--- src/rtl/sysid_reader.sv ---
// sysid_reader: Avalon-MM read master that fetches the two-word system-ID slave
// (word 0 = system ID, word 1 = build timestamp) on a start pulse and compares each
// word against the identity this image was built to expect.
//
// Ports:
//   clk, reset_n        clock, asynchronous active-low reset
//   start               1-cycle pulse, begins a check sequence (ignored unless idle)
//   avm_address         byte address of the current read (BASE_ADDR / BASE_ADDR+4)
//   avm_read            read request, held while avm_waitrequest is high
//   avm_waitrequest     slave stall
//   avm_readdata        read data, qualified by avm_readdatavalid
//   avm_readdatavalid   read data qualifier
//   busy                sequence in progress
//   done                1-cycle pulse when the sequence ends (normally or by timeout)
//   id_ok / ts_ok       word read back and matched its expected value
//   timeout             a transaction ran TIMEOUT cycles without returning data
//   id_value / ts_value captured words
module sysid_reader #(
    parameter int unsigned       ADDR_W      = 32,
    parameter logic [ADDR_W-1:0] BASE_ADDR   = '0,
    parameter logic [31:0]       EXPECTED_ID = 32'd1804916800,
    parameter logic [31:0]       EXPECTED_TS = 32'd1329838582,
    parameter int unsigned       TIMEOUT     = 255
) (
    input  logic              clk,
    input  logic              reset_n,
    input  logic              start,
    output logic [ADDR_W-1:0] avm_address,
    output logic              avm_read,
    input  logic              avm_waitrequest,
    input  logic [31:0]       avm_readdata,
    input  logic              avm_readdatavalid,
    output logic              busy,
    output logic              done,
    output logic              id_ok,
    output logic              ts_ok,
    output logic              timeout,
    output logic [31:0]       id_value,
    output logic [31:0]       ts_value
);

    localparam int unsigned TIMER_W = $clog2(TIMEOUT + 1);
    // Last timer value of a transaction; expiring here means TIMEOUT cycles were spent.
    localparam logic [TIMER_W-1:0] TIMER_LAST = TIMER_W'(TIMEOUT - 1);

    typedef enum logic [2:0] {
        StIdle,
        StReqId,
        StDatId,
        StReqTs,
        StDatTs,
        StFin
    } state_e;

    state_e state_q, state_d;

    logic              read_q, read_d;
    logic [ADDR_W-1:0] addr_q, addr_d;
    logic              busy_q, busy_d;
    logic              done_q, done_d;
    logic              id_ok_q, id_ok_d;
    logic              ts_ok_q, ts_ok_d;
    logic              timeout_q, timeout_d;
    logic [31:0]       id_value_q, id_value_d;
    logic [31:0]       ts_value_q, ts_value_d;
    logic [TIMER_W-1:0] timer_q, timer_d;

    logic in_req;
    logic in_xfer;
    logic accept;
    logic got_id;
    logic got_ts;
    logic expire;

    always_comb begin
        in_req  = (state_q == StReqId) || (state_q == StReqTs);
        in_xfer = in_req || (state_q == StDatId) || (state_q == StDatTs);
        accept  = in_req && !avm_waitrequest;
        // Zero-latency slaves return data in the accept cycle itself.
        got_id  = avm_readdatavalid &&
                  ((state_q == StDatId) || ((state_q == StReqId) && accept));
        got_ts  = avm_readdatavalid &&
                  ((state_q == StDatTs) || ((state_q == StReqTs) && accept));
        // Data arriving on the last allowed cycle still counts.
        expire  = in_xfer && (timer_q == TIMER_LAST) && !(got_id || got_ts);
    end

    // State register
    always_ff @(posedge clk or negedge reset_n) begin
        if (!reset_n) begin
            state_q    <= StIdle;
            read_q     <= 1'b0;
            addr_q     <= BASE_ADDR;
            busy_q     <= 1'b0;
            done_q     <= 1'b0;
            id_ok_q    <= 1'b0;
            ts_ok_q    <= 1'b0;
            timeout_q  <= 1'b0;
            id_value_q <= '0;
            ts_value_q <= '0;
            timer_q    <= '0;
        end else begin
            state_q    <= state_d;
            read_q     <= read_d;
            addr_q     <= addr_d;
            busy_q     <= busy_d;
            done_q     <= done_d;
            id_ok_q    <= id_ok_d;
            ts_ok_q    <= ts_ok_d;
            timeout_q  <= timeout_d;
            id_value_q <= id_value_d;
            ts_value_q <= ts_value_d;
            timer_q    <= timer_d;
        end
    end

    // Next-state logic
    always_comb begin
        state_d = state_q;
        unique case (state_q)
            StIdle: begin
                if (start) state_d = StReqId;
            end
            StReqId: begin
                if (expire)      state_d = StFin;
                else if (got_id) state_d = StReqTs;
                else if (accept) state_d = StDatId;
            end
            StDatId: begin
                if (expire)      state_d = StFin;
                else if (got_id) state_d = StReqTs;
            end
            StReqTs: begin
                if (expire || got_ts) state_d = StFin;
                else if (accept)      state_d = StDatTs;
            end
            StDatTs: begin
                if (expire || got_ts) state_d = StFin;
            end
            StFin: begin
                state_d = StIdle;
            end
            default: begin
                state_d = StIdle;
            end
        endcase
    end

    // Output / datapath next-values (all outputs are registered)
    always_comb begin
        read_d     = read_q;
        addr_d     = addr_q;
        busy_d     = busy_q;
        done_d     = 1'b0;
        id_ok_d    = id_ok_q;
        ts_ok_d    = ts_ok_q;
        timeout_d  = timeout_q;
        id_value_d = id_value_q;
        ts_value_d = ts_value_q;
        timer_d    = in_xfer ? timer_q + 1'b1 : timer_q;

        if (accept) begin
            read_d = 1'b0;
        end

        if ((state_q == StIdle) && start) begin
            read_d     = 1'b1;
            addr_d     = BASE_ADDR;
            busy_d     = 1'b1;
            id_ok_d    = 1'b0;
            ts_ok_d    = 1'b0;
            timeout_d  = 1'b0;
            id_value_d = '0;
            ts_value_d = '0;
            timer_d    = '0;
        end

        if (got_id) begin
            id_value_d = avm_readdata;
            id_ok_d    = (avm_readdata == EXPECTED_ID);
            // Issue the timestamp read straight away.
            read_d     = 1'b1;
            addr_d     = BASE_ADDR + ADDR_W'(4);
            timer_d    = '0;
        end

        if (got_ts) begin
            ts_value_d = avm_readdata;
            ts_ok_d    = (avm_readdata == EXPECTED_TS);
        end

        // Abandon the bus read; the slave's late response falls on an ignoring state.
        if (expire) begin
            timeout_d = 1'b1;
            read_d    = 1'b0;
        end

        if ((state_d == StFin) && (state_q != StFin)) begin
            done_d = 1'b1;
            busy_d = 1'b0;
        end
    end

    assign avm_address = addr_q;
    assign avm_read    = read_q;
    assign busy        = busy_q;
    assign done        = done_q;
    assign id_ok       = id_ok_q;
    assign ts_ok       = ts_ok_q;
    assign timeout     = timeout_q;
    assign id_value    = id_value_q;
    assign ts_value    = ts_value_q;

endmodule

--- config.mk ---
export PLATFORM = asap7
export DESIGN_NAME = sysid_reader
export DESIGN_NICKNAME = d
export VERILOG_FILES = /design/src/rtl/sysid_reader.sv
export SDC_FILE = /design/constraint.sdc
export NUM_CORES = 1
export LEC_CHECK = 0
export BUFFER_PORTS_ARGS = -buffer_cell BUFx2_ASAP7_75t_R
export CAP_MARGIN = 20
export CORE_MARGIN = 1.2
export CORE_UTILIZATION = 42
export CORNER = WC
export DETAILED_ROUTE_END_ITERATION = 7
export HOLD_SLACK_MARGIN = 8.0
export PLACE_DENSITY = 0.68
export SLEW_MARGIN = 20
export SYNTH_ARGS = -nofsm -noshare
export SYNTH_HDL_FRONTEND = slang
export SYNTH_SLANG_ARGS = --single-unit
--- constraint.sdc ---
# times in ps, capacitances in fF
create_clock -name clk -period 930 [get_ports clk]
set_input_delay 46.5 -clock clk [delete_from_list [all_inputs] [get_ports clk]]
set_output_delay 46.5 -clock clk [all_outputs]
set_load 2 [all_outputs]
Word level (Yosys, flattened, before mapping):

Index checks and enable logic that the tools add are counted.

* add/subtract/negate cells: 1
* equal/unequal tests: 9
* mux-type cells: 28
* reductions and logical operators: 25

Operator list (count)
* $mux W32: 4
* $eq A32 B31 Y1 const B: 2
* $mux W3: 9
* $mux W8: 3
* $pmux W3 S5: 1
* $mux W1: 11
* $logic_and A1 B1 Y1: 9
* $add A8 B1 Y8 const B: 1
* $eq A8 B8 Y1 const B: 1
* $reduce_bool A2 Y1: 4
* $logic_or A1 B1 Y1: 7
* $eq A3 B2 Y1 const B: 2
* $eq A3 B3 Y1 const B: 2
* $reduce_bool A4 Y1: 1
* $eq A3 B1 Y1 const B: 1
* $logic_not A3 Y1: 1
* $ne A3 B3 Y1 const B: 1
* $reduce_bool A3 Y1: 1
* $logic_not A1 Y1: 2

* register bits after elaboration: 113
* logic and storage cells: 74

Depth between registers and ports, before layout:

Gate-level depths: netlist (run 1).

* word-level depth: 15
* mapped depth: 7
* gate-level depth less buffers: 6

Worst setup path before layout (run 1):

Ideal clock, no wire load.

* path type: register to register
* from: reg state_q[1]
* to: reg timer_q[7]
* data arrival time: 446.1 ps
* setup slack: 450.2 ps
* cell stages (with the launch flop): 8
* path buffers: 1
* period minus slack after synthesis: 479.8 ps
* cells stage by stage: DFFASRHQNx1 > INVx1 > OR4x1 > BUFx3 > AO211x2 > OR4x1 > XOR2x2 > AND2x4

* word-level cells in the longest chain between the ends: 7

Ends and longest elaborated chain
* start, declared: RTL line 55 `state_e state_q, state_d;`
* start signal, assigned: RTL line 91 `state_q <= StIdle;`
* start signal, assigned: RTL line 103 `state_q <= state_d;`
* $eq A3 B1 Y1 or $eq A3 B2 Y1 (tied branches): RTL line 76, 81
* $logic_or A1 B1 Y1: RTL line 76 `in_req = (state_q == StReqId) || (state_q == StReqTs);`
* $logic_and A1 B1 Y1: RTL line 78 `accept = in_req && !avm_waitrequest;`
* $logic_and A1 B1 Y1: RTL line 81 `((state_q == StDatId) || ((state_q == StReqId) && accept));`
* $logic_or A1 B1 Y1: RTL line 81
* $logic_and A1 B1 Y1: RTL line 80 `got_id = avm_readdatavalid &&`
* $reduce_bool A3 Y1 (no line) or $mux W8 (tied branches)
* end signal, assigned: RTL line 113 `timer_q <= timer_d;`
* end, declared: RTL line 66 `logic [TIMER_W-1:0] timer_q, timer_d;`

Several ways; a longest one is shown, not always the timed one.
A chain may end at the register's enable or synchronous reset.

Final worst setup path (run 1):

* from: reg state_q[0]
* to: reg id_ok_q (netlist: id_ok)

* word-level cells in the longest chain between the ends: 7

Ends and longest elaborated chain
* $eq A3 B1 Y1 or $eq A3 B2 Y1 (tied branches): RTL line 76, 81
* $logic_or A1 B1 Y1: RTL line 76
* $logic_and A1 B1 Y1: RTL line 78
* $logic_and A1 B1 Y1: RTL line 81
* $logic_or A1 B1 Y1: RTL line 81
* $logic_and A1 B1 Y1: RTL line 80
* $mux W1 or $reduce_bool A2 Y1 (tied branches)
* end signal, assigned: RTL line 108 `id_ok_q <= id_ok_d;`
* end, declared: RTL line 61 `logic id_ok_q, id_ok_d;`

Several ways; a longest one is shown, not always the timed one.

==> impl_metrics.ini, run 1 <==
[die]
core_um2 = 137
io_pins = 139
row_count = 43
dieWidth_um = 14.3
die_area_um2 = 204
die_h_um = 14.3
initial_core_util_pct = 43.2

[final_layout]
syn2layout_area_growth_pct = 28.8
fillers = 716
final_common_cell = BUFx2
final_cell_mix = BUFx2, INVx1, DFFASRHQNx1, TIEHIx1, AO21x1
nets = 708
num_antenna_cells = 0
drive_above_1_share_pct = 28.8

[route]
first_iter_violations = 146
vias_per_cell = 6.31
detail-route-antenna-nets = 0
num_vias = 4794
routed_wl_um = 1430
drtPass1Iterations = 4
drc = 0
wire_per_inst_um = 1.89

[placed_design]
port_buffers = 107
dp_hpwl_um = 1010
dp_slack_ps = 378
globalplace.congestion = 0.550

[yosys]
synth_compound_area_share_pct = 14.1
synth_top_flop_cell = DFFASRHQNx1
avgSynthCellArea_um2 = 0.135
syn_area_um2 = 59.3
synth_seq_area_share_pct = 52.4
synth_simple_gate_area_share_pct = 19.0
synth_cell_types = 30
synthAdderAreaFrac_pct = 0
ys_warn_count = 1
async_flop_share_pct = 100
ys_seq_elements = 82
synthCells = 441
synth_xor_area_share_pct = 1.08
synth_comb_area_leader = simple AND/OR/NAND/NOR gates

[timing]
slew_violations = 0
finalCritPeriodShare_pct = 61.0
hold_viol = 0
layout_setup_ws_ps = 363
rsz0062_at_grt = no
setup_violations = 0
tightest_slew_ps = 218
skew_ps = 6.70
period_minus_slack_ps = 567
tns_ps = 0
maxSlewHeadroom_pct = 32.0
holdWs_ps = 13.2
max_freq_ghz = 1.76

[run]
max_cap_viol_count = 0

[critical_path]
cp_cell_sequence = NOR2x1 > NAND2x1 > AO21x2 > INVx2 > NAND3x1 > OAI21x1
endpoint_kind = register
worst-path-buf-inv = 1
slowest_stage = INVx2
critPathKind = reg2reg
slowest_delay_ps = 135
startpoint_type = register
cp_data_required_time_ps = 1016
crit_family = compound AO/OA/AOI/OAI gates
crit_fanout = 38
worstPathArrival_ps = 652

[cts]
cts_root_buffer = BUFx4
cts_max_path_buffers = 2
ctsHoldBuffers = 33
clk_pin_slew_ps = 37
cts_sinks = 82
cts_setup_buffers = 0
cts_tree = done
h-tree-depth = 3
numCtsBuffers = 9
clkLatencyLatePin_ps = 93
cts-resized-gates = 0

[power]
ir_drop_v = 0.00165
p_leak_nw = 735
power_density_mw_per_mm2 = 4660

[worst_hold_path]
min-delay-path-class = in2reg

[global_route]
grt_first_pass_wirelength_um = 2220
grt_pass1_vias = 4342
grt_max_degree = 70
gr-total-overflow = 0
grt_usage_pct = 8.40

[run_status]
outcome = finished, final reports clean
## registers in the layout, indices dropped and copies added (netlist names)
register,count
id_value,32
ts_value,32
timer_q,8
state_q,3
avm_address,1
avm_read,1
busy,1
done,1
id_ok,1
timeout,1
ts_ok,1
## routing by layer
layer  global-route usage, %  wire length (um)
M2                      18.8               516
M3                      16.2               687
M4                      2.23               141
M5                      4.01                88
M6                         0                 0
M7                         0                 0
## cells in the mapped netlist (all sizes together), types with 2 or more instances
cell / count / area share (%)
AND3: 72 / 11
OR4: 11 / 1.9
XOR2: 2 / 0.54
NOR2: 5 / 0.74
AO32: 2 / 0.39
NAND2: 5 / 0.74
OR3: 3 / 0.44
INV: 89 / 6.6
AOI21: 3 / 0.59
AO21: 76 / 11
AND4: 7 / 1.2
AND2: 9 / 1.4
BUF: 54 / 6.8
OAI21: 4 / 0.79
AND5: 3 / 0.59
NAND3: 2 / 0.54
XNOR2: 2 / 0.54
OR5: 2 / 0.39
DFFASRHQN: 82 / 52
## through the flow
| stage | util, % | instance area [um^2] | power (mW) | cells |
|---|---|---|---|---|
| after global placement | 51.5 | 70.8 | 0.302 | 694 |
| after detailed placement | 51.5 | 70.8 | 0.304 | 694 |
| after floorplan | - | 64.2 | 0.260 | 552 |
| final | 55.7 | 76.5 | 0.356 | 760 |
| after global routing | 55.7 | 76.5 | 0.370 | 760 |
| after CTS | 54.4 | 74.7 | 0.353 | 741 |
## path summary, 6_finish.rpt
path                                       from                        to  slack [ps]  cells past startpoint
setup / recovery           state_q[0]$_DFF_PN0_         id_ok$_DFFE_PN0P_         363                      6
hold / removal                 avm_readdata[31]  id_value[31]$_DFFE_PN0P_          13                      3
setup reg to reg           state_q[0]$_DFF_PN0_         id_ok$_DFFE_PN0P_         363                      6
hold reg to reg                busy$_DFFE_PN0P_          busy$_DFFE_PN0P_          87                      1
max in group asynchronous               reset_n  id_value[13]$_DFFE_PN0P_         709                      4
min in group asynchronous               reset_n  ts_value[16]$_DFFE_PN0P_          29                      3
## layout make-up
cell class | count | area [um^2] | area share, %
flip-flops and latches | 82 | 31.1 | 40.7
multi-input cells | 214 | 20.3 | 26.5
repair buffers | 162 | 12.2 | 16.0
tie cells | 113 | 4.94 | 6.46
inverters | 89 | 3.91 | 5.11
well taps | 86 | 2.51 | 3.28
clock buffers | 12 | 1.37 | 1.79
clock inverters | 2 | 0.146 | 0.191
## tightest hold or removal path: stages
cell and delay [ps]:
BUFx2 23, BUFx2 31, AO21x1 33
## logic make-up (layout without fill, tap and decap cells)
| group | after synthesis | count (layout) |
|---|---|---|
| DFF | 82 | 82 |
| other | 2 | 113 |
| buffers and inverters | 143 | 265 |
| AOI/OAI and AO/OA | 89 | 89 |
| and+or+nand+nor | 121 | 121 |
| xor gates and xnor gates | 4 | 4 |
## where the power goes
group | switching, mW | total, mW | internal [mW]
Clock | 0.0262 | 0.0477 | 0.0215
Sequential | 0.0130 | 0.126 | 0.112
Combinational | 0.0989 | 0.183 | 0.0836
(Power assumes the default switching activity.)
==> run 2: changes to the inputs <==
--- a/config.mk
+++ b/config.mk
@@ -12,7 +12,7 @@
 export CORNER = WC
 export DETAILED_ROUTE_END_ITERATION = 7
 export HOLD_SLACK_MARGIN = 8.0
-export PLACE_DENSITY = 0.68
+export PLACE_DENSITY = 0.7
 export SLEW_MARGIN = 20
 export SYNTH_ARGS = -nofsm -noshare
 export SYNTH_HDL_FRONTEND = slang
==> constraint.sdc (replaced) <==
# times in ps, capacitances in fF
create_clock -name clk -period 470 [get_ports clk]
set_input_delay 23.5 -clock clk [delete_from_list [all_inputs] [get_ports clk]]
set_output_delay 23.5 -clock clk [all_outputs]
set_load 2 [all_outputs]
==> impl_metrics.ini, run 2 (synthesis gave the netlist of run 1 again) <==
[critical_path]
endpoint_kind = register
startpoint_type = register
reg2reg_slack_ps = 18
crit_fanout = 6
cp_data_required_time_ps = 537
critPathKind = reg2reg
worstPathArrival_ps = 520

[timing]
max_freq_ghz = 2.21
finalCritPeriodShare_pct = 96.3
setup_violations = 0
slew_violations = 0
skew_ps = 7.19
tns_ps = 0
maxSlewHeadroom_pct = 39.4
tightest_slew_ps = 194
rsz0062_at_grt = no
hold_viol = 0
period_minus_slack_ps = 452

[die]
die_h_um = 14.3
die_area_um2 = 204
row_count = 43
core_um2 = 137
initial_core_util_pct = 43.2
io_pins = 139
dieWidth_um = 14.3

[power]
power_switching_mw = 0.280
power_density_mw_per_mm2 = 9100
p_leak_nw = 789
power.internal_mw = 0.445
power.share.clock_pct = 14.3
seqPwrFrac_pct = 33.8
ir_drop_v = 0.00361
comb_power_share_pct = 52.0
p_total_mw = 0.726
swShare_pct = 38.6

[placed_design]
dp.cells = 714
port_buffers = 107
globalplace.congestion = 0.551
dp_hpwl_um = 1060

[route]
num_vias = 5035
routed_wl_um = 1540
dr_wl_m3_um = 780
drc = 0
first_iter_violations = 131
vias_per_cell = 6.27
drtPass1Iterations = 4
wl_m4_um = 180
detail-route-antenna-nets = 0
m2Wirelength_um = 492
wire_per_inst_um = 1.91

[final_layout]
nets = 749
num_antenna_cells = 0
multiInputGateArea_um2 = 20.3
drive_above_1_share_pct = 33.3
layout.cells.non_filler = 803
final_cell_mix = BUFx2, INVx1, DFFASRHQNx1, TIEHIx1, AO21x1
fillers = 708
regArea_um2 = 31.1
final_common_cell = BUFx2
syn2layout_area_growth_pct = 34.4

[cts]
cts_root_buffer = BUFx4
cts_tree = done
cts_sinks = 82
cts_max_path_buffers = 2
h-tree-depth = 3
ctsHoldBuffers = 70
cts_setup_buffers = 0
clk_pin_slew_ps = 35
numCtsBuffers = 9
clkLatencyLatePin_ps = 94

[global_route]
grt_max_degree = 50
grt_pass1_vias = 4708
gr-total-overflow = 0
grt_first_pass_wirelength_um = 2380
grt_usage_pct = 9.08

[run_status]
outcome = finished, final reports clean

[run]
max_cap_viol_count = 0

[worst_hold_path]
min-delay-path-class = in2reg
==> run 2: through the flow <==
step | hold WS [ps] | worst slack, ps | cell area (um^2) | utilization [%]
3_5_place_dp | 64.0 | 23.4 | 72.5 | 52.8
4_1_cts | 8.51 | 18.3 | 79.5 | 57.9
6_report | 13.0 | 17.5 | 79.7 | 58.1
5_1_grt | 8.53 | 9.34 | 79.7 | 58.1
2_1_floorplan | -4.75 | 0.917 | 64.2 | -
3_3_place_gp | 64.4 | 26.0 | 72.5 | 52.8
==> run 2: layout make-up <==
cell class	instances	area share, %
clock buffer	13	1.94
clock inverter	3	0.311
inverter	89	4.94
multi-input combinational	214	25.4
sequential	82	39.0
tap	86	3.14
tie	113	6.20
timing repair buffer	203	19.1
==> run 2: path summary, 6_finish.rpt <==
check,startpoint,endpoint,cells after the start
max in group asynchronous,reset_n,state_q[0]$_DFF_PN0_,5
max,state_q[0]$_DFF_PN0_,timer_q[7]$_DFFE_PN0P_,6
min,avm_readdata[17],id_ok$_DFFE_PN0P_,5
max reg2reg,state_q[0]$_DFF_PN0_,timer_q[7]$_DFFE_PN0P_,6
min in group asynchronous,reset_n,id_value[7]$_DFFE_PN0P_,5
min reg2reg,busy$_DFFE_PN0P_,busy$_DFFE_PN0P_,1
==> run 2: critical path, cell delays in order, from the launching register on <==
cell         delay, ps
DFFASRHQNx1        121
AND2x2              50
XNOR2x2             64
AO211x2             41
OR4x1               68
XOR2x2              57
AND2x4              26
==> run 2: routing by layer <==
| metal | vias up | global-route usage (%) |
|---|---|---|
| M1 | 1835 | - |
| M7 | - | 0 |
| M2 | 2669 | 19.1 |
| M4 | 99 | 2.72 |
| M3 | 430 | 18.9 |
| M6 | 0 | 0 |
| M5 | 2 | 3.66 |
==> run 2: power groups by stage <==
stage	Sequential [mW]	Combinational (mW)	Clock [mW]
6_report	0.245	0.377	0.104
5_1_grt	0.247	0.396	0.110
4_1_cts	0.245	0.377	0.105
3_5_place_dp	0.249	0.367	0
3_3_place_gp	0.248	0.363	0
2_1_floorplan	0.248	0.266	0
==> run 3: changes to the inputs <==
--- a/config.mk
+++ b/config.mk
@@ -13,6 +13,7 @@
 export DETAILED_ROUTE_END_ITERATION = 7
 export HOLD_SLACK_MARGIN = 8.0
 export PLACE_DENSITY = 0.7
+export SETUP_SLACK_MARGIN = 50.0
 export SLEW_MARGIN = 20
 export SYNTH_ARGS = -nofsm -noshare
 export SYNTH_HDL_FRONTEND = slang
==> constraint.sdc (replaced) <==
# times in ps, capacitances in fF
create_clock -name clk -period 470 [get_ports clk]
set_input_delay 23.5 -clock clk [delete_from_list [all_inputs] [get_ports clk]]
set_output_delay 23.5 -clock clk [all_outputs]
set_load 5 [all_outputs]
==> impl_metrics.ini, run 3 (synthesis gave the netlist of run 1 again) <==
[final_layout]
num_antenna_cells = 0
nets = 766
syn2layout_area_growth_pct = 37.0
final_common_cell = BUFx2
final_cell_mix = BUFx2, INVx1, DFFASRHQNx1, TIEHIx1, AO21x1
drive_above_1_share_pct = 35.1

[die]
row_count = 43
initial_core_util_pct = 43.2
core_um2 = 137
io_pins = 139
die_area_um2 = 204
die_h_um = 14.3
dieWidth_um = 14.3

[timing]
skew_ps = 6.30
max_freq_ghz = 2.27
hold_viol = 0
holdWs_ps = 12.0
period_minus_slack_ps = 440
tightest_slew_ps = 151
setup_violations = 0
finalCritPeriodShare_pct = 93.7
slew_violations = 0
maxSlewHeadroom_pct = 52.7
tns_ps = 0
rsz0062_at_grt = yes
layout_setup_ws_ps = 29.6

[critical_path]
crit_fanout = 5
startpoint_type = register
worst-path-buf-inv = 0
endpoint_kind = register
slowest_delay_ps = 120
cp_cell_sequence = AND2x2 > XNOR2x2 > AO211x2 > OR4x1 > XOR2x2 > AND2x4
worstPathArrival_ps = 506
slowest_stage = DFFASRHQNx1
critPathKind = reg2reg
crit_family = simple AND/OR/NAND/NOR gates
cp_data_required_time_ps = 535

[cts]
numCtsBuffers = 9
cts_max_path_buffers = 2
cts_root_buffer = BUFx4
clk_pin_slew_ps = 38
cts_tree = done
clkLatencyLatePin_ps = 94
h-tree-depth = 3
cts_sinks = 82

[power]
ir_drop_v = 0.00387
p_leak_nw = 819
power.share.clock_pct = 13.0
p_total_mw = 0.807
comb_power_share_pct = 56.8
swShare_pct = 43.6
power_switching_mw = 0.352
power_density_mw_per_mm2 = 9930
seqPwrFrac_pct = 30.2
power.internal_mw = 0.454

[route]
routed_wl_um = 1550
first_iter_violations = 160
vias_per_cell = 6.20
drc = 0
num_vias = 5082
detail-route-antenna-nets = 0
wire_per_inst_um = 1.89
drtPass1Iterations = 4

[worst_hold_path]
min-delay-path-class = in2reg

[run]
max_cap_viol_count = 0

[global_route]
grt_usage_pct = 9.25
grt_pass1_vias = 4796
grt_first_pass_wirelength_um = 2430
grt_max_degree = 51
gr-total-overflow = 0

[placed_design]
dp_hpwl_um = 1060
port_buffers = 107
globalplace.congestion = 0.538
dp_slack_ps = 23.5

[run_status]
outcome = finished, final reports clean
==> run 3: cell types whose count changed in the layout (fill, tap and decap cells not counted), sizes merged <==
cell  previous run  this run
BUF            216       233
==> run 3: timing repair <==
action,CTS,global route
hold buffers,74,9
endpoints found under the setup margin,65,44
setup buffers,10,1
pin swaps,9,3
hold endpoints to repair,117,12
==> run 3: worst reg2reg max path, stage by stage, from the launching register on <==
cell and delay, ps:
DFFASRHQNx1 120, AND2x2 51, XNOR2x2 55, AO211x2 42, OR4x1 63, XOR2x2 55, AND2x4 27
==> run 3: power groups by stage <==
stage               logic, mW  registers (mW)  clock network [mW]
finish                  0.458           0.244               0.105
global route            0.478           0.247               0.112
CTS                     0.455           0.244               0.107
detailed placement      0.433           0.249                   0
global placement        0.429           0.248                   0
floorplan               0.337           0.248                   0
==> run 3: path summary, 6_finish.rpt <==
path	from	endpoint	slack, ps	cells past startpoint
max in group asynchronous	reset_n	id_value[5]$_DFFE_PN0P_	376	5
min in group asynchronous	reset_n	ts_value[1]$_DFFE_PN0P_	32	5
hold / removal	avm_readdata[8]	id_ok$_DFFE_PN0P_	12	5
setup / recovery	state_q[0]$_DFF_PN0_	timer_q[7]$_DFFE_PN0P_	30	6
hold reg to reg	busy$_DFFE_PN0P_	busy$_DFFE_PN0P_	88	1
setup reg to reg	state_q[0]$_DFF_PN0_	timer_q[7]$_DFFE_PN0P_	30	6
==> run 3: final cells by class <==
type / count / area, um^2
Fill cell: 712 / 56.0
Sequential cell: 82 / 31.1
Multi-Input combinational cell: 214 / 20.3
Timing Repair Buffer: 220 / 16.7
Tie cell: 113 / 4.94
Inverter: 89 / 3.95
Tap cell: 86 / 2.51
Clock buffer: 13 / 1.57
Clock inverter: 3 / 0.233
==> run 3: per-layer routing <==
| layer | wire length (um) | global-route usage (%) |
|---|---|---|
| M7 | 0 | 0 |
| M6 | 0 | 0 |
| M5 | 88 | 4.17 |
| M4 | 181 | 2.34 |
| M3 | 750 | 18.6 |
| M2 | 525 | 20.1 |
==> run 3: per-stage QoR <==
stage | instance area [um^2] | utilization [%] | std cells
global placement | 72.2 | 52.6 | 710
global route | 81.3 | 59.2 | 820
CTS | 80.5 | 58.6 | 810
finish | 81.3 | 59.2 | 820
floorplan | 64.3 | - | 552
detailed placement | 72.2 | 52.6 | 710
